**src/rtl/payload_streamer_if.sv**
```systemverilog
// Load and output handshake bundle for payload_streamer.
// The master side supplies load tuples and consumes output tuples; the streamer is the slave.
interface payload_streamer_if #(
  parameter int ITEM_WIDTH = 8,
  parameter int CHANNELS   = 2
);
  logic                           load_valid;
  logic                           load_ready;
  logic [CHANNELS*ITEM_WIDTH-1:0] load_data;
  logic                           load_last;
  logic                           out_valid;
  logic                           out_ready;
  logic [CHANNELS*ITEM_WIDTH-1:0] out_data;

  modport master (
    output load_valid, load_data, load_last, out_ready,
    input  load_ready, out_valid, out_data
  );

  modport slave (
    input  load_valid, load_data, load_last, out_ready,
    output load_ready, out_valid, out_data
  );
endinterface

```
**src/rtl/payload_streamer.sv**
```systemverilog
// Buffers a batch of multi-channel tuples, then replays the batch REPEAT times
// downstream before returning to idle for the next batch.
module payload_streamer #(
  parameter int NUM        = 100,
  parameter int ITEM_WIDTH = 8,
  parameter int CHANNELS   = 2,
  parameter int REPEAT     = 1
) (
  input  logic                 clk_i,
  input  logic                 reset_ni,
  payload_streamer_if.slave    bus,
  output logic                 xmit_en_o,
  output logic [15:0]          batch_cnt_o
);

  localparam int W      = CHANNELS * ITEM_WIDTH;
  localparam int PTR_W  = (NUM > 1) ? $clog2(NUM) : 1;
  localparam int REP    = (REPEAT < 1) ? 1 : REPEAT;
  localparam int PASS_W = (REP > 1) ? $clog2(REP) : 1;
  localparam logic [PTR_W-1:0]  LAST_IDX  = PTR_W'(NUM - 1);
  localparam logic [PASS_W-1:0] LAST_PASS = PASS_W'(REP - 1);

  typedef enum logic [1:0] {
    IDLE,
    LOAD,
    SEND
  } state_t;

  state_t            state_q, state_d;
  logic [PTR_W-1:0]  wr_ptr_q, wr_ptr_d;
  logic [PTR_W-1:0]  rd_ptr_q, rd_ptr_d;
  logic [PTR_W-1:0]  last_q, last_d;
  logic [PASS_W-1:0] pass_q, pass_d;
  logic [15:0]       batch_cnt_q, batch_cnt_d;
  logic [W-1:0]      buffer [NUM];
  logic              load_fire;
  logic              out_fire;
  logic              wr_en;
  logic [PTR_W-1:0]  wr_addr;

  assign bus.load_ready = (state_q != SEND);
  assign bus.out_valid  = (state_q == SEND);
  assign bus.out_data   = buffer[rd_ptr_q];
  assign xmit_en_o      = (state_q == IDLE);
  assign batch_cnt_o    = batch_cnt_q;

  assign load_fire = bus.load_valid && (state_q != SEND);
  assign out_fire  = bus.out_ready && (state_q == SEND);

  always_comb begin
    state_d     = state_q;
    wr_ptr_d    = wr_ptr_q;
    rd_ptr_d    = rd_ptr_q;
    last_d      = last_q;
    pass_d      = pass_q;
    batch_cnt_d = batch_cnt_q;
    wr_en       = 1'b0;
    wr_addr     = wr_ptr_q;

    case (state_q)
      IDLE: begin
        if (load_fire) begin
          wr_en    = 1'b1;
          wr_addr  = '0;
          wr_ptr_d = PTR_W'(1);
          rd_ptr_d = '0;
          pass_d   = '0;
          if (bus.load_last || (NUM == 1)) begin
            state_d = SEND;
            last_d  = '0;
          end else begin
            state_d = LOAD;
          end
        end
      end

      LOAD: begin
        // A full buffer closes the batch just like an explicit last marker.
        if (load_fire) begin
          wr_en = 1'b1;
          if (bus.load_last || (wr_ptr_q == LAST_IDX)) begin
            state_d = SEND;
            last_d  = wr_ptr_q;
          end else begin
            wr_ptr_d = wr_ptr_q + 1'b1;
          end
        end
      end

      SEND: begin
        if (out_fire) begin
          if (rd_ptr_q == last_q) begin
            rd_ptr_d = '0;
            if (pass_q == LAST_PASS) begin
              state_d     = IDLE;
              pass_d      = '0;
              batch_cnt_d = batch_cnt_q + 16'd1;
            end else begin
              pass_d = pass_q + 1'b1;
            end
          end else begin
            rd_ptr_d = rd_ptr_q + 1'b1;
          end
        end
      end

      default: state_d = IDLE;
    endcase
  end

  always_ff @(posedge clk_i or negedge reset_ni) begin
    if (!reset_ni) begin
      state_q     <= IDLE;
      wr_ptr_q    <= '0;
      rd_ptr_q    <= '0;
      last_q      <= '0;
      pass_q      <= '0;
      batch_cnt_q <= '0;
    end else begin
      state_q     <= state_d;
      wr_ptr_q    <= wr_ptr_d;
      rd_ptr_q    <= rd_ptr_d;
      last_q      <= last_d;
      pass_q      <= pass_d;
      batch_cnt_q <= batch_cnt_d;
    end
  end

  // Tuple storage survives reset; only the control state is cleared.
  always_ff @(posedge clk_i) begin
    if (wr_en) begin
      buffer[wr_addr] <= bus.load_data;
    end
  end

endmodule

```
**src/flat_wrapper.sv**
```systemverilog
// flat-port wrapper written by rule: the top's interface ports become plain ports
module payload_streamer_flat 
#(
  parameter int NUM        = 100,
  parameter int ITEM_WIDTH = 8,
  parameter int CHANNELS   = 2,
  parameter int REPEAT     = 1
)
  (clk_i, reset_ni, xmit_en_o, batch_cnt_o, bus_load_valid, bus_load_data, bus_load_last, bus_out_ready, bus_load_ready, bus_out_valid, bus_out_data);
  payload_streamer_if #(.ITEM_WIDTH(ITEM_WIDTH), .CHANNELS(CHANNELS)) bus_i ();
  input  logic clk_i;
  input  logic reset_ni;
  output logic xmit_en_o;
  output logic [15:0] batch_cnt_o;
  input wire logic [$bits(bus_i.load_valid)-1:0] bus_load_valid;
  input wire logic [$bits(bus_i.load_data)-1:0] bus_load_data;
  input wire logic [$bits(bus_i.load_last)-1:0] bus_load_last;
  input wire logic [$bits(bus_i.out_ready)-1:0] bus_out_ready;
  output wire logic [$bits(bus_i.load_ready)-1:0] bus_load_ready;
  output wire logic [$bits(bus_i.out_valid)-1:0] bus_out_valid;
  output wire logic [$bits(bus_i.out_data)-1:0] bus_out_data;
  assign bus_i.load_valid = bus_load_valid;
  assign bus_i.load_data = bus_load_data;
  assign bus_i.load_last = bus_load_last;
  assign bus_i.out_ready = bus_out_ready;
  assign bus_load_ready = bus_i.load_ready;
  assign bus_out_valid = bus_i.out_valid;
  assign bus_out_data = bus_i.out_data;
  payload_streamer #(.NUM(NUM), .ITEM_WIDTH(ITEM_WIDTH), .CHANNELS(CHANNELS), .REPEAT(REPEAT)) u_core (.clk_i(clk_i), .reset_ni(reset_ni), .bus(bus_i), .xmit_en_o(xmit_en_o), .batch_cnt_o(batch_cnt_o));
endmodule
```
**config.mk**
```make
export PLATFORM = asap7
export DESIGN_NAME = payload_streamer_flat
export DESIGN_NICKNAME = d
export VERILOG_FILES = /design/src/rtl/payload_streamer_if.sv /design/src/rtl/payload_streamer.sv /design/src/flat_wrapper.sv
export SDC_FILE = /design/constraint.sdc
export NUM_CORES = 2
export LEC_CHECK = 0
export ABC_AREA = 1
export BUFFER_PORTS_ARGS = -buffer_cell BUFx2_ASAP7_75t_R
export CORE_MARGIN = 3
export CORE_UTILIZATION = 60
export CORNER = BC
export CTS_BUF_LIST = BUFx4_ASAP7_75t_R
export CTS_CLUSTER_SIZE = 24
export DETAILED_ROUTE_END_ITERATION = 12
export PLACE_DENSITY = 0.78
export RECOVER_POWER = 25
export SLEW_MARGIN = 40
export SYNTH_ARGS = -nofsm -noshare
export SYNTH_HDL_FRONTEND = slang
export SYNTH_SLANG_ARGS = --single-unit
```
**constraint.sdc**
```tcl
# times in ps, capacitances in fF
create_clock -name clk_i -period 290 [get_ports clk_i]
set_input_delay 58 -clock clk_i [delete_from_list [all_inputs] [get_ports clk_i]]
set_output_delay 58 -clock clk_i [all_outputs]
set_load 10 [all_outputs]
```
[Word level (Yosys, flattened, before mapping)]
Memories as Yosys holds them, arrays and structs flattened.
Cells that the tools add are included.
Operators by class
  add/sub/neg operators: 4
  bitwise operators: 1
  reductions and logical operators: 13
  mux-type cells: 32
  eq/ne operators: 13
Operators by type and width (count)
  two-way mux 7 bit: 12
  case mux 7 bit (2 select lines): 3
  adder 16 x 1 -> 16 bit (second input constant): 1
  adder 7 x 1 -> 7 bit (second input constant): 2
  two-way mux 2 bit: 7
  != test 2 x 1 -> 1 bit (second input constant): 6
  AND reduction 4 bit: 3
  two-way mux 1 bit: 8
  == test 7 bit: 1
  == test 7 bit (second input constant): 1
  != test 2 bit (second input constant): 3
  case mux 2 bit (3 select lines): 1
  AND reduction 6 bit: 1
  AND reduction 5 bit: 1
  nonzero test 2 bit: 2
  AND reduction 3 bit: 1
  == test 2 x 1 -> 1 bit (second input constant): 1
  == test 2 bit (second input constant): 1
  logical AND 1 bit: 2
  zero test 2 bit: 1
  case mux 1 bit (2 select lines): 1
  OR reduction 2 bit: 1
  adder 1 bit (second input constant): 1
  logical OR 1 bit: 1
  NOT 1 bit: 1
Word-level totals
  bits in writable memories: 1600
  input port bits: 21
  logic and storage cells: 70
  bits in registers: 40
  memories kept: 1
  output and inout port bits: 35
Memories
  u_core.buffer: depth 100, bits a word 16, read ports 1, clocked after Yosys merged registers in 0, wr ports 1, RTL line payload_streamer.sv:35  | logic [W-1:0] buffer [NUM];

[Depth between registers and ports, before layout]
  word-level depth: 6
  depth in mapped cells: 13
  depth with buffers taken out: 10

[Least setup slack after synthesis]
Ideal clock, no wire load.
  path type: register to output
  start: reg u_core.rd_ptr_q[0]
  end: out bus_out_data[1]
  slack: 5.1 ps
  data arrival time: 226.9 ps
  stages on the path, launching flop included: 13
  data required time: 232.0 ps
  path buffers: 4
  path through: DFFASRHQNx1 -> BUFx6f -> INVx2 -> BUFx6f -> BUFx3 -> BUFx3 -> NAND2x1 -> AO21x1 -> AOI21x1 -> NOR3x1 -> OAI21x1 -> OAI21x1 -> OAI21x1
Between the ends
  cells in the longest elaborated chain, start to end: 1
Ends and longest elaborated chain
  start, declared: RTL line payload_streamer.sv:31  | logic [PTR_W-1:0] rd_ptr_q, rd_ptr_d;
  start signal, assigned: RTL line payload_streamer.sv:122  | rd_ptr_q <= rd_ptr_d;
  memory (100 x 16 bit)
  end, declared: RTL line flat_wrapper.sv:21  | output wire logic [$bits(bus_i.out_data)-1:0] bus_out_data;
Every way passes these cells.

[Worst setup path after layout]
  start: reg u_core.rd_ptr_q[0]
  end: out bus_out_data[9]
The elaborated chain is that of the path after synthesis.

==> results.md <==
- Result of the run: finished, violations left
- Violations in the final reports: setup timing
- Detailed placement HPWL: 20.0 mm
- CTS tree: done
- Number of placement rows: 163
- Ports: 56
- Wire length of the first global-routing pass: between 40 and 50 mm
- Number of pins with negative max-slew slack in the final report: 0
- Floorplan die height: 50.5 µm
- Num CTS Buffers: about 300
- Sequential Area: 481 µm²
- Maximum resistive drop on vdd: between 0.006 and 0.007 V
- Hold Path Cell Cnt: 4
- Top-area cell type share of the netlist area: 39.3%
- Launch point of the worst path: u_core.rd_ptr_q[0]
- Count of endpoints failing setup in the final report: 1505
- Tightest slew margin relative to the limit: 42.4%
- Fraction of layout cells with a size suffix above 1: 19.9%
- Area growth from synthesis to layout: 5.60%
- Number of different library cells in the post-synthesis netlist: 49
- Total number of H-tree levels: 5
- Type of destination of the critical path: output pin
- Critical path type: reg -> out
- Internal reg-to-reg setup slack: -55 ps
- Netlist area before placement: 1190 µm²
- Number of sinks handled by clock tree synthesis: 1639
- Proportion of synthesized chip area in sequential cells: 40.6%
- Worst hold-check path type: in -> reg
- Switching power share of the total: 28.3%
- Area of the die: 2550 µm²
- Area leader, netlist: DFFHQNx1_ASAP7_75t_R
- Setup repair after global routing missed its margin: yes
- Primary FF master, synth: DFFHQNx1_ASAP7_75t_R
- Starting utilization of the core area: between 60% and 70%
- Cell count after placement: 9579
- Synthesized instance count: 9321
- Area of the multi-input gates: 601 µm²
- RR Endpoint: u_core.buffer[88][6]
- Routed wire length on M3: 13.7 mm
- Number of detailed-routing iterations run before antenna repair: 5
- Source-to-sink clock delay at the later pin of the worst-skew pair: 119 ps
- Fraction of the mapped netlist area in compound gates: between 20% and 30%
- Number of maximum-capacitance violations: 0
- Setup slack of the critical path after layout: -175 ps
- Remaining routing DRC violations: 0
- Share of total power in sequential cells: 47.3%
- Final clock period utilization by the worst path: 160%
- Number of warnings printed during yosys synthesis: 1
- Worst slew pin tran: 184 ps
- Post-Route Hold Slack: between 10 and 15 ps
- Pin count of the biggest net entering global routing: 65
- Top cells by instance count after synthesis: NOR2x1_ASAP7_75t_R (1777), DFFHQNx1_ASAP7_75t_R (1600), AO21x1_ASAP7_75t_R (1598)
- Via count of the first global-routing pass: 72200
- Dpl ws: -49.5 ps
- Minimum clock period after layout: 465 ps
- Initial detailed-routing violation count: 1548
- Leakage power: 897 nW
- Total routing usage reported by global routing: 13.5%
- Post-CTS clock slew at the launch and capture registers of the worst setup and hold paths: approximately 13 ps
- Final weighted congestion in routability-driven placement: 0.617
- Share of total power in the clock network: 34.6%
- Via-per-instance ratio: 8.13
- Adder-cell area share of the yosys netlist: 0%
- Fraction of synthesized cell area in xor and xnor cells: 0.270%
- Required @ worst endpoint: around 230 ps
- Simple-gate share of the synthesized area: between 20 and 25%
- Clock tree root driver cell: BUFx4_ASAP7_75t_R
- Die boundary width: around 50 µm
- Core area: 1950 µm²
- Post-detailed-route count of antenna-violating nets: 0
- Count of nets after finishing: roughly 9600
- Worst Reg-to-Reg Cells: 10
- Final-report hold violation count: 0
- Pwr/cell area: 15100 nW/µm²
- Detailed-route wire length per cell: 2.92 µm
- Net switching power: 5.37 mW
- Max Clk Rate: 2150 MHz
- Combinational family with the most area after synthesis: compound AO/OA/AOI/OAI gates
- Crit path launch type: flop
- Worst clock skew on the final layout: around 14 ps
- Fill cell instance count of the final layout: approximately 9700
- Total chip power: 19.0 mW
- Grt total ovfl: 0
- Highest fanout seen on the critical path: 24
- Flip-flop and latch count after synthesis: 1639
- Routed wire length: 29.6 mm
- I/O Buffers: 55
- Routed length on M2: 10.1 mm
- M4 routed wirelength: 4.97 mm
- Arrival time at the worst endpoint: 407 ps
- Antenna Diode Count: 0
- Area contributors post-synth: DFFHQNx1_ASAP7_75t_R (39%), NOR2x1_ASAP7_75t_R (13%), AO21x1_ASAP7_75t_R (12%)
- Post-Synthesis Mean Instance Area: 0.127 µm²
- Launch point of the worst hold path: bus_load_data[13]
- Startpoint of the lowest-slack register-to-register path: u_core.state_q[0]
- Maximum count of clock buffers along a single path: 4
- Logic gate share of total power: a little under a fifth
- Internal power consumption: 13.6 mW
- Non-Filler Instances: a little over 10000
- Vias: 82400
- Post-synthesis async set-or-reset flop share: 2.38%
- Sink of the worst hold path: u_core.buffer[51][13]
- Dominant cell by count in the synthesized netlist: NOR2x1_ASAP7_75t_R
[critical path, cell delays in order, from the launching register on]
cell and delay (ps):
DFFASRHQNx1_ASAP7_75t_R 52, BUFx6f_ASAP7_75t_R 22, BUFx6f_ASAP7_75t_R 19, BUFx10_ASAP7_75t_R 27, BUFx6f_ASAP7_75t_R 22, NOR2x1_ASAP7_75t_R 9, OAI21x1_ASAP7_75t_R 9, NAND3x1_ASAP7_75t_R 18
AOI21x1_ASAP7_75t_R 10, OAI21x1_ASAP7_75t_R 19, AOI21x1_ASAP7_75t_R 13, OAI21x1_ASAP7_75t_R 20, BUFx6f_ASAP7_75t_R 21
[cells by family (layout without fill, tap and decap cells)]
kind of cell              count (synthesis)  in the layout
xor gates and xnor gates                 20             20
AOI/OAI and AO/OA                      3165           3165
DFF                                    1639           1639
other                                     1             39
buffers and inverters                  1538           1900
and+or+nand+nor                        2958           2958
[per-stage QoR]
| stage | util, % | setup TNS, ps | cell area [µm²] |
|---|---|---|---|
| floorplan | - | 0 | 1190 |
| global placement | 61.2 | -706 | 1200 |
| detailed placement | 61.2 | -694 | 1200 |
| CTS | 64.0 | -2679 | 1250 |
| global route | 64.1 | -50958 | 1250 |
| finish | 64.1 | -45691 | 1250 |
[placed cells by master (no fill, tap or decap), types with 56 or more instances in the layout]
cell type,instances
AO21x2_ASAP7_75t_R,81
INVx1_ASAP7_75t_R,727
BUFx6f_ASAP7_75t_R,232
DFFHQNx1_ASAP7_75t_R,1600
AND2x2_ASAP7_75t_R,68
NAND2x1_ASAP7_75t_R,597
BUFx4_ASAP7_75t_R,420
AOI22x1_ASAP7_75t_R,76
OR2x2_ASAP7_75t_R,265
AO21x1_ASAP7_75t_R,1598
NOR2x1_ASAP7_75t_R,1773
BUFx3_ASAP7_75t_R,325
OAI21x1_ASAP7_75t_R,495
NAND3x1_ASAP7_75t_R,84
BUFx2_ASAP7_75t_R,111
AND2x4_ASAP7_75t_R,56
OA21x2_ASAP7_75t_R,219
AOI21x1_ASAP7_75t_R,628
[power by group through the flow]
stage	clock (mW)	combinational, mW	sequential [mW]
after floorplan	0	2.50	9.26
after global placement	0	3.15	9.27
after detailed placement	0	3.17	9.27
after CTS	6.53	3.36	8.97
after global routing	6.84	3.53	8.97
final	6.56	3.43	8.97
[area by class of cell]
type / count / area share (%)
clock buffers: 419 / 3.41
multi-input cells: 6143 / 48.0
tie cells: 39 / 0.136
flip-flops and latches: 1639 / 38.4
clock inverters: 26 / 0.123
inverters: 744 / 2.65
repair buffers: 711 / 6.34
well taps: 408 / 0.950
[repair_timing]
action	CTS	global route
pin swaps	26	17
setup buffers	15	18
gates resized for setup	112	28
endpoints found under the hold margin	368	0
hold buffers	65	0
cloned	5	2
setup endpoints to repair	27	57
[layer usage]
metal,part of all wire (%),track usage [%]
M7,0.12,0.134
M6,0.26,0.223
M5,2.6,2.44
M4,17,5.00
M3,46,26.4
M2,34,31.8
[flip-flops by register name (all words and copies together), names as in the netlist]
name / flops
u_core.buffer: 1600
u_core.batch_cnt_o: 16
u_core.last_q: 7
u_core.wr_ptr_q: 7
u_core.rd_ptr_q: 7
u_core.state_q: 2
[worst max-delay path by stage]
stage / cells past startpoint / end
floorplan: 12 / bus_out_data[1]
global placement: 14 / bus_out_data[7]
detailed placement: 14 / bus_out_data[7]
CTS: 14 / bus_out_data[11]
global route: 15 / bus_out_data[0]
finish: 12 / bus_out_data[9]
No activity file was read; power rests on OpenSTA's default activity.
